$ cat config.mk
export PLATFORM = ihp-sg13g2
export DESIGN_NAME = status_register_unit
export DESIGN_NICKNAME = d
export VERILOG_FILES = /design/src/rtl/arm_status_pkg.sv /design/src/rtl/status_stack.sv /design/src/rtl/status_register_unit.sv
export SDC_FILE = /design/constraint.sdc
export NUM_CORES = 1
export LEC_CHECK = 0
export ABC_AREA = 0
export BUFFER_PORTS_ARGS = -buffer_cell sg13g2_buf_4
export CORE_MARGIN = 20
export CORE_UTILIZATION = 49
export CTS_CLUSTER_DIAMETER = 120
export DETAILED_ROUTE_END_ITERATION = 6
export GPL_ROUTABILITY_DRIVEN = 0
export GPL_TIMING_DRIVEN = 0
export PLACE_DENSITY_LB_ADDON = 0.25
export SETUP_SLACK_MARGIN = 0.15
export SLEW_MARGIN = 25
export SYNTH_ARGS = -nofsm -noshare
export SYNTH_HDL_FRONTEND = slang
export SYNTH_HIERARCHICAL = 1
export SYNTH_SLANG_ARGS = --single-unit
$ cat constraint.sdc
create_clock -name clock -period 2.2 [get_ports clock]
set_input_delay 0.44 -clock clock [delete_from_list [all_inputs] [get_ports clock]]
set_output_delay 0.44 -clock clock [all_outputs]
set_load 0.02 [all_outputs]
$ cat src/rtl/arm_status_pkg.sv
// Shared NZCV definitions: flag bit positions, the flag vector type and the
// condition-code encodings that ConditionCheck decodes against this register.
package arm_status_pkg;

  localparam int N_BIT = 3;
  localparam int Z_BIT = 2;
  localparam int C_BIT = 1;
  localparam int V_BIT = 0;

  typedef logic [3:0] nzcv_t;

  typedef enum logic [3:0] {
    EQ = 4'h0,
    NE = 4'h1,
    CS = 4'h2,
    CC = 4'h3,
    MI = 4'h4,
    PL = 4'h5,
    VS = 4'h6,
    VC = 4'h7,
    HI = 4'h8,
    LS = 4'h9,
    GE = 4'hA,
    LT = 4'hB,
    GT = 4'hC,
    LE = 4'hD,
    AL = 4'hE
  } cond_t;

  // Condition evaluation shared with ConditionCheck; encoding 4'hF never passes.
  function automatic logic cond_pass(input cond_t cond, input nzcv_t f);
    logic n, z, c, v;
    n = f[N_BIT];
    z = f[Z_BIT];
    c = f[C_BIT];
    v = f[V_BIT];
    case (cond)
      EQ:      cond_pass = z;
      NE:      cond_pass = ~z;
      CS:      cond_pass = c;
      CC:      cond_pass = ~c;
      MI:      cond_pass = n;
      PL:      cond_pass = ~n;
      VS:      cond_pass = v;
      VC:      cond_pass = ~v;
      HI:      cond_pass = c & ~z;
      LS:      cond_pass = ~c | z;
      GE:      cond_pass = (n == v);
      LT:      cond_pass = (n != v);
      GT:      cond_pass = ~z & (n == v);
      LE:      cond_pass = z | (n != v);
      AL:      cond_pass = 1'b1;
      default: cond_pass = 1'b0;
    endcase
  endfunction

endpackage

$ cat src/rtl/status_stack.sv
// DEPTH x 4 LIFO of saved NZCV values with an occupancy counter and sticky
// overflow/underflow flags. Simultaneous push and pop leave it untouched.
module status_stack
  import arm_status_pkg::*;
#(
  parameter int DEPTH = 4
) (
  input  logic                       clock,
  input  logic                       rst_n,
  input  logic                       push,
  input  logic                       pop,
  input  nzcv_t                      wdata,
  output nzcv_t                      rdata,
  output logic [$clog2(DEPTH+1)-1:0] depth,
  output logic                       full,
  output logic                       empty,
  output logic                       ovf_err,
  output logic                       unf_err
);

  localparam int DW = $clog2(DEPTH + 1);
  localparam int AW = (DEPTH > 1) ? $clog2(DEPTH) : 1;

  nzcv_t          mem [DEPTH];
  logic [DW-1:0]  cnt;
  logic [AW-1:0]  wr_idx;
  logic [AW-1:0]  rd_idx;
  logic           do_push;
  logic           do_pop;

  assign full    = (cnt == DW'(DEPTH));
  assign empty   = (cnt == '0);
  assign do_push = push & ~pop & ~full;
  assign do_pop  = pop & ~push & ~empty;
  assign wr_idx  = AW'(cnt);
  assign rd_idx  = AW'(cnt - DW'(1));
  assign rdata   = mem[rd_idx];
  assign depth   = cnt;

  // Contents are don't-care after reset, so the array carries no reset.
  always_ff @(posedge clock) begin
    if (rst_n && do_push) begin
      mem[wr_idx] <= wdata;
    end
  end

  always_ff @(posedge clock) begin
    if (!rst_n) begin
      cnt     <= '0;
      ovf_err <= 1'b0;
      unf_err <= 1'b0;
    end else begin
      if (do_push) begin
        cnt <= cnt + DW'(1);
      end else if (do_pop) begin
        cnt <= cnt - DW'(1);
      end
      if (push && !pop && full) begin
        ovf_err <= 1'b1;
      end
      if (pop && !push && empty) begin
        unf_err <= 1'b1;
      end
    end
  end

endmodule

$ cat src/rtl/status_register_unit.sv
// Architectural NZCV register with same-cycle forwarding to ConditionCheck and
// a saved-status stack for exception entry and return.
module status_register_unit
  import arm_status_pkg::*;
#(
  parameter int    DEPTH       = 4,
  parameter nzcv_t RESET_FLAGS = 4'b0000
) (
  input  logic                       clock,
  input  logic                       rst_n,
  input  logic                       exe_valid,
  input  logic                       exe_s,
  input  logic [3:0]                 exe_flags,
  input  logic                       flush,
  input  logic                       push,
  input  logic                       pop,
  output logic [3:0]                 status,
  output logic [3:0]                 status_fwd,
  output logic [$clog2(DEPTH+1)-1:0] depth,
  output logic                       ovf_err,
  output logic                       unf_err
);

  logic  upd;
  logic  restore;
  nzcv_t stk_top;
  logic  stk_full;
  logic  stk_empty;

  assign upd     = exe_valid & exe_s & ~flush;
  assign restore = pop & ~push & ~stk_empty;

  // The forwarded value is exactly what status takes next, and what a push
  // saves, so one mux serves ID, the register and the stack.
  always_comb begin
    status_fwd = status;
    if (restore) begin
      status_fwd = stk_top;
    end else if (upd) begin
      status_fwd = exe_flags;
    end
  end

  always_ff @(posedge clock) begin
    if (!rst_n) begin
      status <= RESET_FLAGS;
    end else begin
      status <= status_fwd;
    end
  end

  status_stack #(
    .DEPTH (DEPTH)
  ) u_stack (
    .clock   (clock),
    .rst_n   (rst_n),
    .push    (push),
    .pop     (pop),
    .wdata   (status_fwd),
    .rdata   (stk_top),
    .depth   (depth),
    .full    (stk_full),
    .empty   (stk_empty),
    .ovf_err (ovf_err),
    .unf_err (unf_err)
  );

  a_no_push_pop: assert property (@(posedge clock) disable iff (!rst_n) !(push && pop))
    else $warning("status_register_unit: push and pop requested in the same cycle");

  a_depth_bound: assert property (@(posedge clock) disable iff (!rst_n)
                                  stk_full |-> (depth == ($clog2(DEPTH+1))'(DEPTH)))
    else $warning("status_register_unit: full flag and depth disagree");

endmodule

After elaboration in Yosys (flattened, before gate mapping)

Memories as Yosys holds them, arrays and structs flattened.
Index checks and enable logic that the tools add are counted.

Flip-flop bits (word level): 9
Bits in latches: 0
RAM bits: 16
Memory bits (read-only): 0
Bits of input ports: 11
Output and inout bits: 13
Logic and storage cells: 34
Memories: 1

Memory list:

| name        | words | width | rd ports | clocked after Yosys merged registers in | wr ports | RTL line           | text |
|---|---|---|---|---|---|---|---|
| u_stack.mem | 4     | 4     | 1        | 0                                       | 1        | status_stack.sv:24 | `nzcv_t mem [DEPTH];` |

Add/sub/neg operators: 2
$mul: 0
Divide/modulo/power cells: 0
Magnitude comparators: 0
Equal/unequal tests: 1
Shift-type cells: 0
Mux-type cells: 6
Bitwise logic cells: 11
Reductions and logical operators: 9

Operators with widths:

| kind                                                                | count |
|---|---|
| 4-bit two-way mux                                                   | 2 |
| 1-bit bitwise AND                                                   | 6 |
| 3-bit two-way mux                                                   | 2 |
| 1-bit logical AND                                                   | 5 |
| 1-bit NOT                                                           | 5 |
| 3-bit by 1-bit adder with 3-bit output (second input constant)      | 1 |
| 3-bit equality test (second input constant)                         | 1 |
| 3-bit zero test                                                     | 1 |
| 3-bit by 1-bit subtractor with 3-bit output (second input constant) | 1 |
| 1-bit zero test                                                     | 2 |
| 1-bit two-way mux                                                   | 2 |
| 2-bit nonzero test                                                  | 1 |

Logic depth before layout (Yosys ltp)

Gate-level depths: netlist (run 1).

Word-level depth: 6
Depth in mapped cells: 7
Gate-level depth less buffers: 5

Cells and area by module

The synthesis (run 1) kept the hierarchy.

By module, submodules not included:

| module               | instances | cells each | area an instance (um^2) | sequential area each (um^2) |
|---|---|---|---|---|
| status_stack         | 1         | 81         | 1857.9                  | 1028.8 |
| status_register_unit | 1         | 36         | 513.2                   | 196.0 |

Worst setup path before layout (run 1)

Ideal clock, no wire load.

Kind: register to output
Start: reg u_stack.cnt[1], in the netlist u_stack/depth[1]
End: out status_fwd[0]
Arrival time: 1.082 ns
Required time: 1.760 ns
Path slack: 0.678 ns
Cell stages (with the launch flop): 7
Buffers on the path: 2
Path through: dfrbpq_1 > buf_1 > nor3_1 > inv_1 > and2_1 > buf_8 > a22oi_1

Word-level cells in the longest chain between the ends: 4
Elaborated cells on any way between the ends: 6
Classes of those cells: add/sub (1); mux (1); bitwise (2); reduce/logical (1); memory (1)

Ends and longest elaborated chain:

| element                | RTL line                   | text |
|---|---|---|
| from (decl)            | status_stack.sv:25         | `logic [DW-1:0] cnt;` |
| from (signal assigned) | status_stack.sv:54         | `cnt <= cnt + DW'(1);` |
| from (signal assigned) | status_stack.sv:56         | `cnt <= cnt - DW'(1);` |
| 3-bit zero test        | status_stack.sv:32         | `assign empty = (cnt == '0);` |
| net stk_empty          | status_register_unit.sv:28 | `logic stk_empty;` |
| 1-bit NOT              | status_register_unit.sv:31 | `assign restore = pop & ~push & ~stk_empty;` |
| 1-bit bitwise AND      | status_register_unit.sv:31 |  |
| 4-bit two-way mux      | status_register_unit.sv:37 | `if (restore) begin` |
| to (decl)              | status_register_unit.sv:18 | `output logic [3:0] status_fwd,` |

The timed path passes the listed nets, and every way through them passes these cells.

Worst setup path after layout (run 1)

Start: reg u_stack.cnt[1], in the netlist u_stack/depth[1]
End: out status_fwd[1]

Same word-level chain as after synthesis.

==> results of run 1 <==
[layout make-up]
class | count | share of cell area (%)
Buffer | 4 | 1.53
Clock buffer | 5 | 1.53
Multi-Input combinational cell | 74 | 34.2
Tie cell | 25 | 6.10
Sequential cell | 25 | 41.2
Clock inverter | 3 | 0.549
Inverter | 11 | 2.07
Timing Repair Buffer | 29 | 12.8
[flip-flops by register name, indices dropped and copies added (netlist names)]
| register | count |
|---|---|
| u_stack/mem | 16 |
| status | 4 |
| u_stack/depth | 3 |
| u_stack/ovf_err | 1 |
| u_stack/unf_err | 1 |
[power by group through the flow]
stage          clock network [uW]  logic (uW)  registers, uW
2_1_floorplan                   0        70.1            688
3_3_place_gp                    0         114            687
3_5_place_dp                    0         118            689
4_1_cts                       152         121            674
5_1_grt                       166         134            675
6_report                      147         122            675
[worst paths after layout]
check / depth (start not counted) / to
worst max-delay path: 8 / status_fwd[1]
worst min-delay path: 2 / u_stack/unf_err
worst max register to register: 9 / u_stack/mem[0][1]
worst min register to register: 2 / u_stack/unf_err
[metal layers]
layer	part of all wire (%)	track usage, %	wire, um
Metal5	0	0	0
Metal4	2.4	0	100
Metal3	45	7.65	1850
Metal2	52	12.8	2160
[stage by stage]
stage	setup WS [ns]	hold WS [ns]	util (%)	instances	cell area, um^2
final	0.303	0.303	67.0	176	2970
after global routing	0.158	0.320	67.0	176	2970
after CTS	0.200	0.304	66.8	176	2970
after detailed placement	0.328	0.279	64.8	164	2880
after global placement	0.443	0.283	64.5	162	2860
after floorplan	0.678	0.299	-	139	2530
[repair_timing]
action                                  CTS  global route
setup buffers                             4             0
endpoints found under the setup margin    4             4
resized for setup                         0             3
pin swaps                                 4             0
[worst max-delay path: cells and delay by family, from the launching register on]
family,cells,cell delay [ns]
AOI/OAI and AO/OA,1,0.13
buffers and inverters,5,0.60
DFF,1,0.24
and+or+nand+nor,2,0.28
==> flow_results.org, run 1 <==
** Floorplan
- 24 I/O pins were placed.
- Starting density of the core :: approximately 53%
- Horizontal extent of the die :: about 110 um
- Die boundary height :: about 110 um
- After floorplanning, the core was divided into 17 placement rows.
- The region available for standard cell placement spans around 4400 um^2.
- The floorplan step defined a die boundary enclosing 12000 um^2.
- The design received a total of 0 well taps at floorplan.

** STA
- Slew @ Worst Pin :: approximately 0.33 ns
- Period utilization :: 86.2%
- In this run the tightest slew margin relative to its limit is between 80% and 90%.
- Number of max-fanout violations in the final report :: 0
- Final critical path time including I/O delays and setup :: between 1.5 and 2 ns
- Fmax :: between 0.5 and 0.6 GHz
- Final setup viols :: 0
- Setup repair after global routing left no endpoint under its margin.
- Skew final :: 0.00340 ns
- The max-slew violation count was 0.
- The final hold violation count is 0.
- After routing, the total negative slack on setup checks comes to 0 ns.

** Job
- The tool flagged a number of max-cap violations equal to 0.

** Placement
- IO Port Bufs :: 23
- After legalization and detailed placement, the total HPWL measured ~3.3 mm.

** Final layout
- Number of filler cells placed in the layout :: between 200 and 250
- Total area of sequential cells :: around 1200 um^2
- From synthesis to final layout, the design area changed by 25.9%.
- Fraction of final layout cells with drive strength greater than 1 :: roughly a fifth
- Multi-input gate area :: around 1000 um^2
- Total inserted antenna cells :: 0
- After the last flow step, the layout net total stands at around 190.
- The top cell types in the final layout, fill and taps aside, are sg13g2_dfrbpq_1 (25), sg13g2_tiehi (25), sg13g2_buf_4 (23), sg13g2_mux2_1 (16), sg13g2_inv_1 (13).

** Routing
- Dividing the detail-routed wire length by the instance count gives approximately 23 um.
- The first TritonRoute pass finished after 4 iterations.
- The first routing iteration left 40 violations.
- Dividing the detail-routed via count by the number of cells gives 5.86.
- The count of nets left with antenna violations once routing finished came out at 0.
- For this run, design rule violations remaining after detail routing come to 0.
- Routed via count :: between 1000 and 1500
- The routed design has slightly above 4 mm of wire.

** Global routing
- Pin count of the biggest net entering global routing :: 9
- Total global routing track utilization :: approximately 4.9%
- The first global-routing pass estimated ~6.7 mm of wire.
- Vias in the first global route :: between 1000 and 1500
- Residual overflow from global routing :: 0
- The number of antenna violations at the first check in global routing came to 0.

** Pwr
- Clock power frac :: about 16%
- Registers are responsible for roughly 72% of the overall power.
- Summing internal, switching and leakage power gives 943 uW.
- Total power divided by cell area :: around 320 nW/um^2
- Per report_power, the combinational group accounts for roughly 13% of the total.
- Sw frac :: roughly 18%
- In this run the power spent charging and discharging nets is 167 uW.
- Across the VDD grid, the largest voltage drop is about 2400 uV.
- For this design the static power due to leakage is ~0.11 uW.
- Int Pwr :: ~780 uW

** CTS
- TritonCTS built the clock tree.
- H-tree level count :: 2
- The later pin in the worst-skew pair is clocked with a latency of around 0.2 ns.
- Num CTS Buffers :: 5
- The tree is rooted in a sg13g2_buf_2.
- Clock-pin slew was measured on the worst setup and hold paths at ~0.080 ns.
- Hold repair after CTS inserted 0 buffers.
- The clock passes through at most 2 buffers.
- CTS saw 25 sinks.

** Critical path
- Critical path's slowest cell :: sg13g2_dfrbpq_1
- The most critical setup path has its startpoint at u_stack/depth[1].
- For this run, the slowest stage of the critical path takes ~0.24 ns.
- STA puts the critical path data arrival time at between 1 and 1.5 ns.
- Along the worst path, the maximum fanout reaches 8.
- Launch instance of the worst register-to-register path :: u_stack/depth[1]
- Worst Setup End Kind :: output pin
- Cell-by-cell listing of the critical path :: buf_1 > buf_2 > nor3_1 > inv_2 > and2_1 > buf_8 > a22oi_1 > buf_4
- STA classifies the critical path startpoint as a flop.
- For flop-to-flop paths, the worst setup slack is around 0.73 ns.
- The worst setup path is of the reg -> out kind.
- For the worst setup path, the data required time is roughly 1.8 ns.

** Run status
- The run finished with clean final reports.

** Synthesis
- The cell area that synthesis handed to floorplanning was 2360 um^2.
- Mean instance size in the synthesized netlist :: approximately 20 um^2
- Gate Count Post-Synth :: approximately 120
- For this run, the number of Yosys warnings is 4.

** Min path
- In this run the most critical hold path is launched from u_stack/unf_err.
- Worst min-delay path class :: reg -> reg
Power figures use the tool's default switching activity.
==> run 2, diff against run 1 <==
--- a/config.mk
+++ b/config.mk
@@ -9,6 +9,7 @@
 export BUFFER_PORTS_ARGS = -buffer_cell sg13g2_buf_4
 export CORE_MARGIN = 20
 export CORE_UTILIZATION = 49
+export CTS_BUF_LIST = sg13g2_buf_16
 export CTS_CLUSTER_DIAMETER = 120
 export DETAILED_ROUTE_END_ITERATION = 6
 export GPL_ROUTABILITY_DRIVEN = 0
==> flow_results.org, run 2 (same netlist as run 1, synthesis figures left out) <==
** Run status
- Status :: finished, final reports clean

** Floorplan
- Core region area :: between 4000 and 5000 um^2
- Horizontal extent of the die :: around 110 um
- The floorplan step defined a die boundary enclosing roughly 12000 um^2.
- I/O Pins :: 24
- Well Taps :: 0
- For this configuration, the core starts out at a cell density of approximately 53%.
- Number of rows in the core area :: 17
- Die boundary height :: 109 um

** Min path
- The worst hold path belongs to the class reg -> reg.
- Sink of the worst hold path :: u_stack/unf_err
- Number of stages on the worst hold path :: 2
- In this run the most critical hold path is launched from u_stack/unf_err.

** Routing
- Iteration count of the initial detailed-routing pass :: 4
- Iteration-0 DRC count of the detailed router :: 41
- Post-detailed-route wirelength per cell :: around 24 um
- After detailed routing, the number of remaining DRC violations is 0.
- The final layout contains routed wiring with a total length of 4.16 mm.
- The detailed router placed around 1000 vias in this run.
- Count of antenna-violating nets left after detailed routing :: 0
- Mean number of vias per cell :: between 5 and 6

** Critical path
- WP buf/inv :: 5
- Cell-by-cell listing of the critical path :: buf_1 > buf_1 > nor3_1 > inv_1 > and2_1 > buf_8 > a22oi_1 > buf_4
- Of all nets on the critical path, the largest fanout is 8.
- Instance count on the critical path :: 8
- In this run the register-to-register setup slack is 0.65 ns.
- Worst Setup End Kind :: output pin
- CP Data Arrival Time :: about 1.5 ns
- Req. time, crit path :: 1.76 ns
- The largest individual stage delay along the critical path comes from the cell sg13g2_dfrbpq_1.
- By instance count, the cell type seen most on the critical path is sg13g2_buf_1.
- STA classifies the critical path startpoint as a flop.
- Broken down by cell family, the worst path's largest delay share belongs to buffers and inverters.
- The worst register-to-register path ends at u_stack/mem[0][1].
- Kind of critical path :: reg -> out
- The worst register-to-register path has a depth of 9.
- Stage delay of the slowest cell on the critical path :: 0.20 ns
- Launch instance of the worst register-to-register path :: u_stack/depth[0]

** STA
- Fmax :: roughly 0.52 GHz
- The final hold violation count came to 0.
- After layout, the worst path uses between 80% and 90% of the clock period.
- After layout, the minimum clock period comes to roughly 1.9 ns.
- At the pin with the least slew margin, the transition time is between 0.3 and 0.4 ns.
- Headroom to the max-slew limit came out at ~87%.
- Between clock sinks in the finished design, the worst skew comes to roughly 0.00056 ns.
- Worst setup slack after layout :: ~0.28 ns
- Setup repair after global routing left no endpoint under its margin.
- Across all hold checks on the routed design, the worst slack comes to between 0.2 and 0.3 ns.
- Setup violations remaining at the end of the flow were counted as 0.
- Pins over their slew limit :: 0
- Final setup TNS :: 0 ns
- Number of max-fanout violations in the final report :: 0

** Pwr
- The design draws 1270 uW.
- In this run the static leakage power is roughly 0.10 uW.
- IR analysis of the VDD net gives a maximum drop of about 2500 uV.
- Dividing total power by cell area gives a power density of 403 nW/um^2.

** Job
- Across the run, the number of max-cap violations was 0.

** Final layout
- The final layout contains ~190 nets.
- The number of antenna diodes in the final layout is 0.
- Fraction of final layout cells with drive strength greater than 1 :: between 10% and 20%
- The library cells used most frequently in the layout, excluding fill and tap cells, are sg13g2_dfrbpq_1 (25), sg13g2_tiehi (25), sg13g2_buf_4 (23), sg13g2_mux2_1 (16), sg13g2_inv_1 (14).
- The register with the most flip-flops in the layout has 16 of them.
- From synthesis to final layout, the design area changed by 33.7%.
- Largest register by flop count :: u_stack/mem

** Placement
- The count of buffers added on input and output ports is 23.
- After legalization and detailed placement, the total HPWL measured 3.27 mm.
- Minimum setup slack after placement :: between 0.3 and 0.4 ns

** CTS
- The clock passes through at most 2 buffers.
- The H-tree was split into 2 levels.
- Clock tree from TritonCTS :: built
- After clock tree synthesis, the clock-pin slew on the worst setup and hold paths is ~0.020 ns.
- Clock latency on the worst-skew pair, taken at its later pin, is between 0.1 and 0.15 ns.
- The root buffer cell chosen for the clock tree is sg13g2_buf_16.
- Num CTS Buffers :: 5
- Total number of clock tree sinks :: 25
- After clock tree synthesis, the flow added hold-fix buffers numbering 0.

** Global routing
- Residual overflow from global routing :: 0
- The via count of the first global-routing pass came to 1069.
- Global routing used under 10% of the available tracks.
- Pin count of the biggest net entering global routing :: 9
- First-pass GRT wire length :: 6.72 mm
- Antenna violations before repair :: 0
[run 2: worst min-delay path, stage by stage (launching register included)]
cell	delay [ns]
sg13g2_dfrbpq_1	0.18
sg13g2_a21oi_1	0.05
sg13g2_nor2_1	0.03
[run 2: final cells by class]
| cell class | count | area [um^2] |
|---|---|---|
| multi-input combinational | 74 | 1020 |
| clock inverter | 3 | 16.3 |
| buffer | 4 | 45.4 |
| fill | 196 | 1280 |
| sequential | 25 | 1220 |
| clock buffer | 5 | 227 |
| tie | 25 | 181 |
| inverter | 11 | 59.9 |
| timing repair buffer | 30 | 386 |
[run 2: timing repair]
item	in CTS	in global routing
resized for setup	0	1
endpoints found under the setup margin	1	4
pin swaps	1	4
setup buffers	0	5
[run 2: how the worst max path moves through the flow]
stage | from | end | slack, ns
after floorplan | u_stack/depth[1] | status_fwd[0] | 0.68
after global placement | u_stack/depth[1] | status_fwd[0] | 0.44
after detailed placement | u_stack/depth[1] | status_fwd[0] | 0.33
after CTS | u_stack/depth[1] | status_fwd[0] | 0.15
after global routing | u_stack/depth[0] | status_fwd[1] | 0.15
final | u_stack/depth[0] | status_fwd[1] | 0.28
[run 2: per-stage QoR]
step,utilization (%),cells,area (um^2)
2_1_floorplan,-,139,2530
3_3_place_gp,64.5,162,2860
3_5_place_dp,64.8,164,2880
4_1_cts,70.3,172,3120
5_1_grt,71.1,177,3160
6_report,71.1,177,3160
[run 2: report_power, final]
part           internal, uW  switching [uW]  total, uW
logic                  64.8            57.3        122
clock network           335             133        468
registers               671            13.8        684
[run 2: layer usage]
metal / GRT usage (%) / wire length (um) / vias up
Metal5: 0 / 0 / -
Metal4: 0 / 32 / 0
Metal3: 7.48 / 1860 / 6
Metal2: 13.1 / 2270 / 473
Metal1: - / - / 540
==> run 3, diff against run 2 <==
--- a/config.mk
+++ b/config.mk
@@ -6,12 +6,12 @@
 export NUM_CORES = 1
 export LEC_CHECK = 0
 export ABC_AREA = 0
-export BUFFER_PORTS_ARGS = -buffer_cell sg13g2_buf_4
 export CORE_MARGIN = 20
 export CORE_UTILIZATION = 49
 export CTS_BUF_LIST = sg13g2_buf_16
 export CTS_CLUSTER_DIAMETER = 120
 export DETAILED_ROUTE_END_ITERATION = 6
+export DONT_BUFFER_PORTS = 1
 export GPL_ROUTABILITY_DRIVEN = 0
 export GPL_TIMING_DRIVEN = 0
 export PLACE_DENSITY_LB_ADDON = 0.25
==> flow_results.org, run 3 (same netlist as run 1, synthesis figures left out) <==
** STA
- Setup repair after global routing missed its margin :: false
- Adding up every negative setup slack in the final design gives 0 ns.
- Final hold violations :: 0
- The clock period could shrink to roughly 1.9 ns.
- Skew final :: 0.00125 ns
- Pins over their slew limit :: 0
- At the pin with the least slew margin, the transition time is between 0.3 and 0.4 ns.
- Final setup viols :: 0
- Worst slew margin :: a little over four fifths
- Timing would allow up to around 0.52 GHz.
- Number of max-fanout violations in the final report :: 0
- Period utilization :: between 80 and 90%

** Final layout
- Post-layout net count :: roughly 160
- Of the cells placed in the final design, the portion with a size suffix greater than 1 is 8.05%.
- Number of filler cells placed in the layout :: approximately 220
- The top cell types in the final layout, fill and taps aside, are sg13g2_dfrbpq_1 (25), sg13g2_tiehi (25), sg13g2_mux2_1 (16), sg13g2_inv_1 (14), sg13g2_a22oi_1 (10).
- Measured on the finished design, the core utilization comes to a little over three fifths.
- Area growth from synthesis to final layout :: 18.1%
- Total inserted antenna cells :: 0
- Max FFs per register :: 16
- Largest register by flop count :: u_stack/mem

** Critical path
- The number of buffers and inverters on the critical path is 4.
- Startpoint type of the worst setup path :: flop
- Worst Setup End Kind :: output pin
- The setup path with the least slack is of type reg -> out.
- STA puts the critical path data arrival time at 1.48 ns.
- Stage delay of the slowest cell on the critical path :: between 0.3 and 0.4 ns
- The slowest stage of the critical path is the sg13g2_a22oi_1 cell.
- Cell-by-cell listing of the critical path :: buf_1 > buf_2 > nor3_1 > inv_1 > and2_1 > buf_8 > a22oi_1
- Setup slack on the worst reg-to-reg path comes out at about 0.55 ns.
- Req. time, crit path :: 1.76 ns
- Critical path peak fanout :: 8
- Crit-path leading delay family :: buffers and inverters

** Routing
- # DRC :: 0
- The detailed router put a total of approximately 1.9 mm of wire on Metal2.
- Routed signal wires occupy layers up through Metal4.
- Summed over all nets, wire length on Metal3 after detailed routing comes to 1.82 mm.
- Routed via count :: 950
- Wire length reported by the detailed router :: 3.88 mm
- The count of nets left with antenna violations once routing finished came out at 0.
- The first routing iteration left 80 violations.
- The first detailed-routing pass took 4 iterations.
- Routed wire length on Metal4 :: just under 200 um
- Using the TritonRoute via totals, the vias-per-cell ratio works out to approximately 6.4.
- Dividing the detail-routed wire length by the instance count gives 26.0 um.

** Job
- The tool flagged a number of max-cap violations equal to 0.

** Pwr
- Total power divided by cell area :: between 400 and 500 nW/um^2
- Worst supply voltage drop on vdd :: 3480 uV
- Leak pwr :: 0.120 uW

** Floorplan
- Well Taps :: 0
- I/O Pins :: 24
- The initialized floorplan defines 17 standard-cell rows.
- Starting density of the core :: 53.2%
- Core region area :: 4440 um^2
- The floorplan step defined a die boundary enclosing roughly 12000 um^2.
- Horizontal extent of the die :: roughly 110 um
- In this run the vertical extent of the chip is roughly 110 um.

** Min path
- Worst min-delay path class :: reg -> reg

** CTS
- TritonCTS built the clock tree.
- Number of buffers on the longest clock path :: 2
- Skew-Pair Late Insertion Delay :: between 0.1 and 0.15 ns
- The root buffer cell chosen for the clock tree is sg13g2_buf_16.
- Clock-pin slew was measured on the worst setup and hold paths at roughly 0.02 ns.
- The H-tree was split into 2 levels.
- For this design, the CTS-stage hold fixing added 0 buffers.
- Num CTS Buffers :: 5
- Total number of clock tree sinks :: 25

** Placement
- Port buffering added 0 buffers.
- HPWL reported at the end of detailed placement :: around 3 mm

** Run status
- Status :: finished, final reports clean

** Global routing
- The via count of the first global-routing pass is roughly 970.
- The first global-routing pass estimated about 6.2 mm of wire.
- Antenna violations before repair :: 0
- Entering global routing, the biggest net connects 9 pins.
- Global routing finished with a remaining overflow of 0.
- Total global routing track utilization :: around 4.7%
-- run 3: per-layer routing --
metal / global-route usage, % / vias up
Metal4: 0.159 / 0
Metal1: - / 485
Metal5: 0 / -
Metal2: 11.6 / 434
Metal3: 7.45 / 31
-- run 3: through the flow --
step	area [um^2]	setup WS (ns)	hold WS, ns	std cells	power, uW
finish	2790	0.283	0.317	149	1240
global route	2790	0.154	0.323	149	1270
CTS	2790	0.216	0.319	149	1250
detailed placement	2540	0.359	0.309	141	777
global placement	2530	0.443	0.308	139	773
floorplan	2530	0.678	0.299	139	758
-- run 3: final cells by class --
| type | instances | area, um^2 | share of cell area [%] |
|---|---|---|---|
| multi-input cells | 74 | 1020 | 36.5 |
| inverters | 11 | 59.9 | 2.15 |
| tie cells | 25 | 181 | 6.50 |
| clock buffers | 5 | 227 | 8.13 |
| clock inverters | 3 | 16.3 | 0.585 |
| flip-flops and latches | 25 | 1220 | 43.9 |
| plain buffers | 4 | 45.4 | 1.63 |
| repair buffers | 2 | 18.1 | 0.650 |
-- run 3: worst register-to-register path, stage delays in order (launching register included) --
cell and delay [ns]:
sg13g2_dfrbpq_1 0.25, sg13g2_buf_1 0.16, sg13g2_buf_2 0.16, sg13g2_nor3_1 0.15
sg13g2_inv_1 0.12, sg13g2_and2_1 0.11, sg13g2_buf_8 0.08, sg13g2_a22oi_1 0.32
sg13g2_mux2_1 0.18
-- run 3: path summary, 6_finish.rpt --
| path | from | end | depth (start not counted) |
|---|---|---|---|
| min reg2reg | u_stack/mem[3][3] | u_stack/mem[3][3] | 1 |
| max | u_stack/depth[1] | status_fwd[0] | 7 |
| max reg2reg | u_stack/depth[1] | u_stack/mem[1][0] | 8 |
| min | u_stack/mem[3][3] | u_stack/mem[3][3] | 1 |
-- run 3: power breakdown --
part | internal [uW] | switching [uW]
Combinational | 40.7 | 44.5
Clock | 335 | 133
Sequential | 671 | 17.4
-- run 3: timing repair --
item / CTS / global route
resized for setup: 0 / 2
setup buffers: 0 / 0
endpoints found under the setup margin: 0 / 4
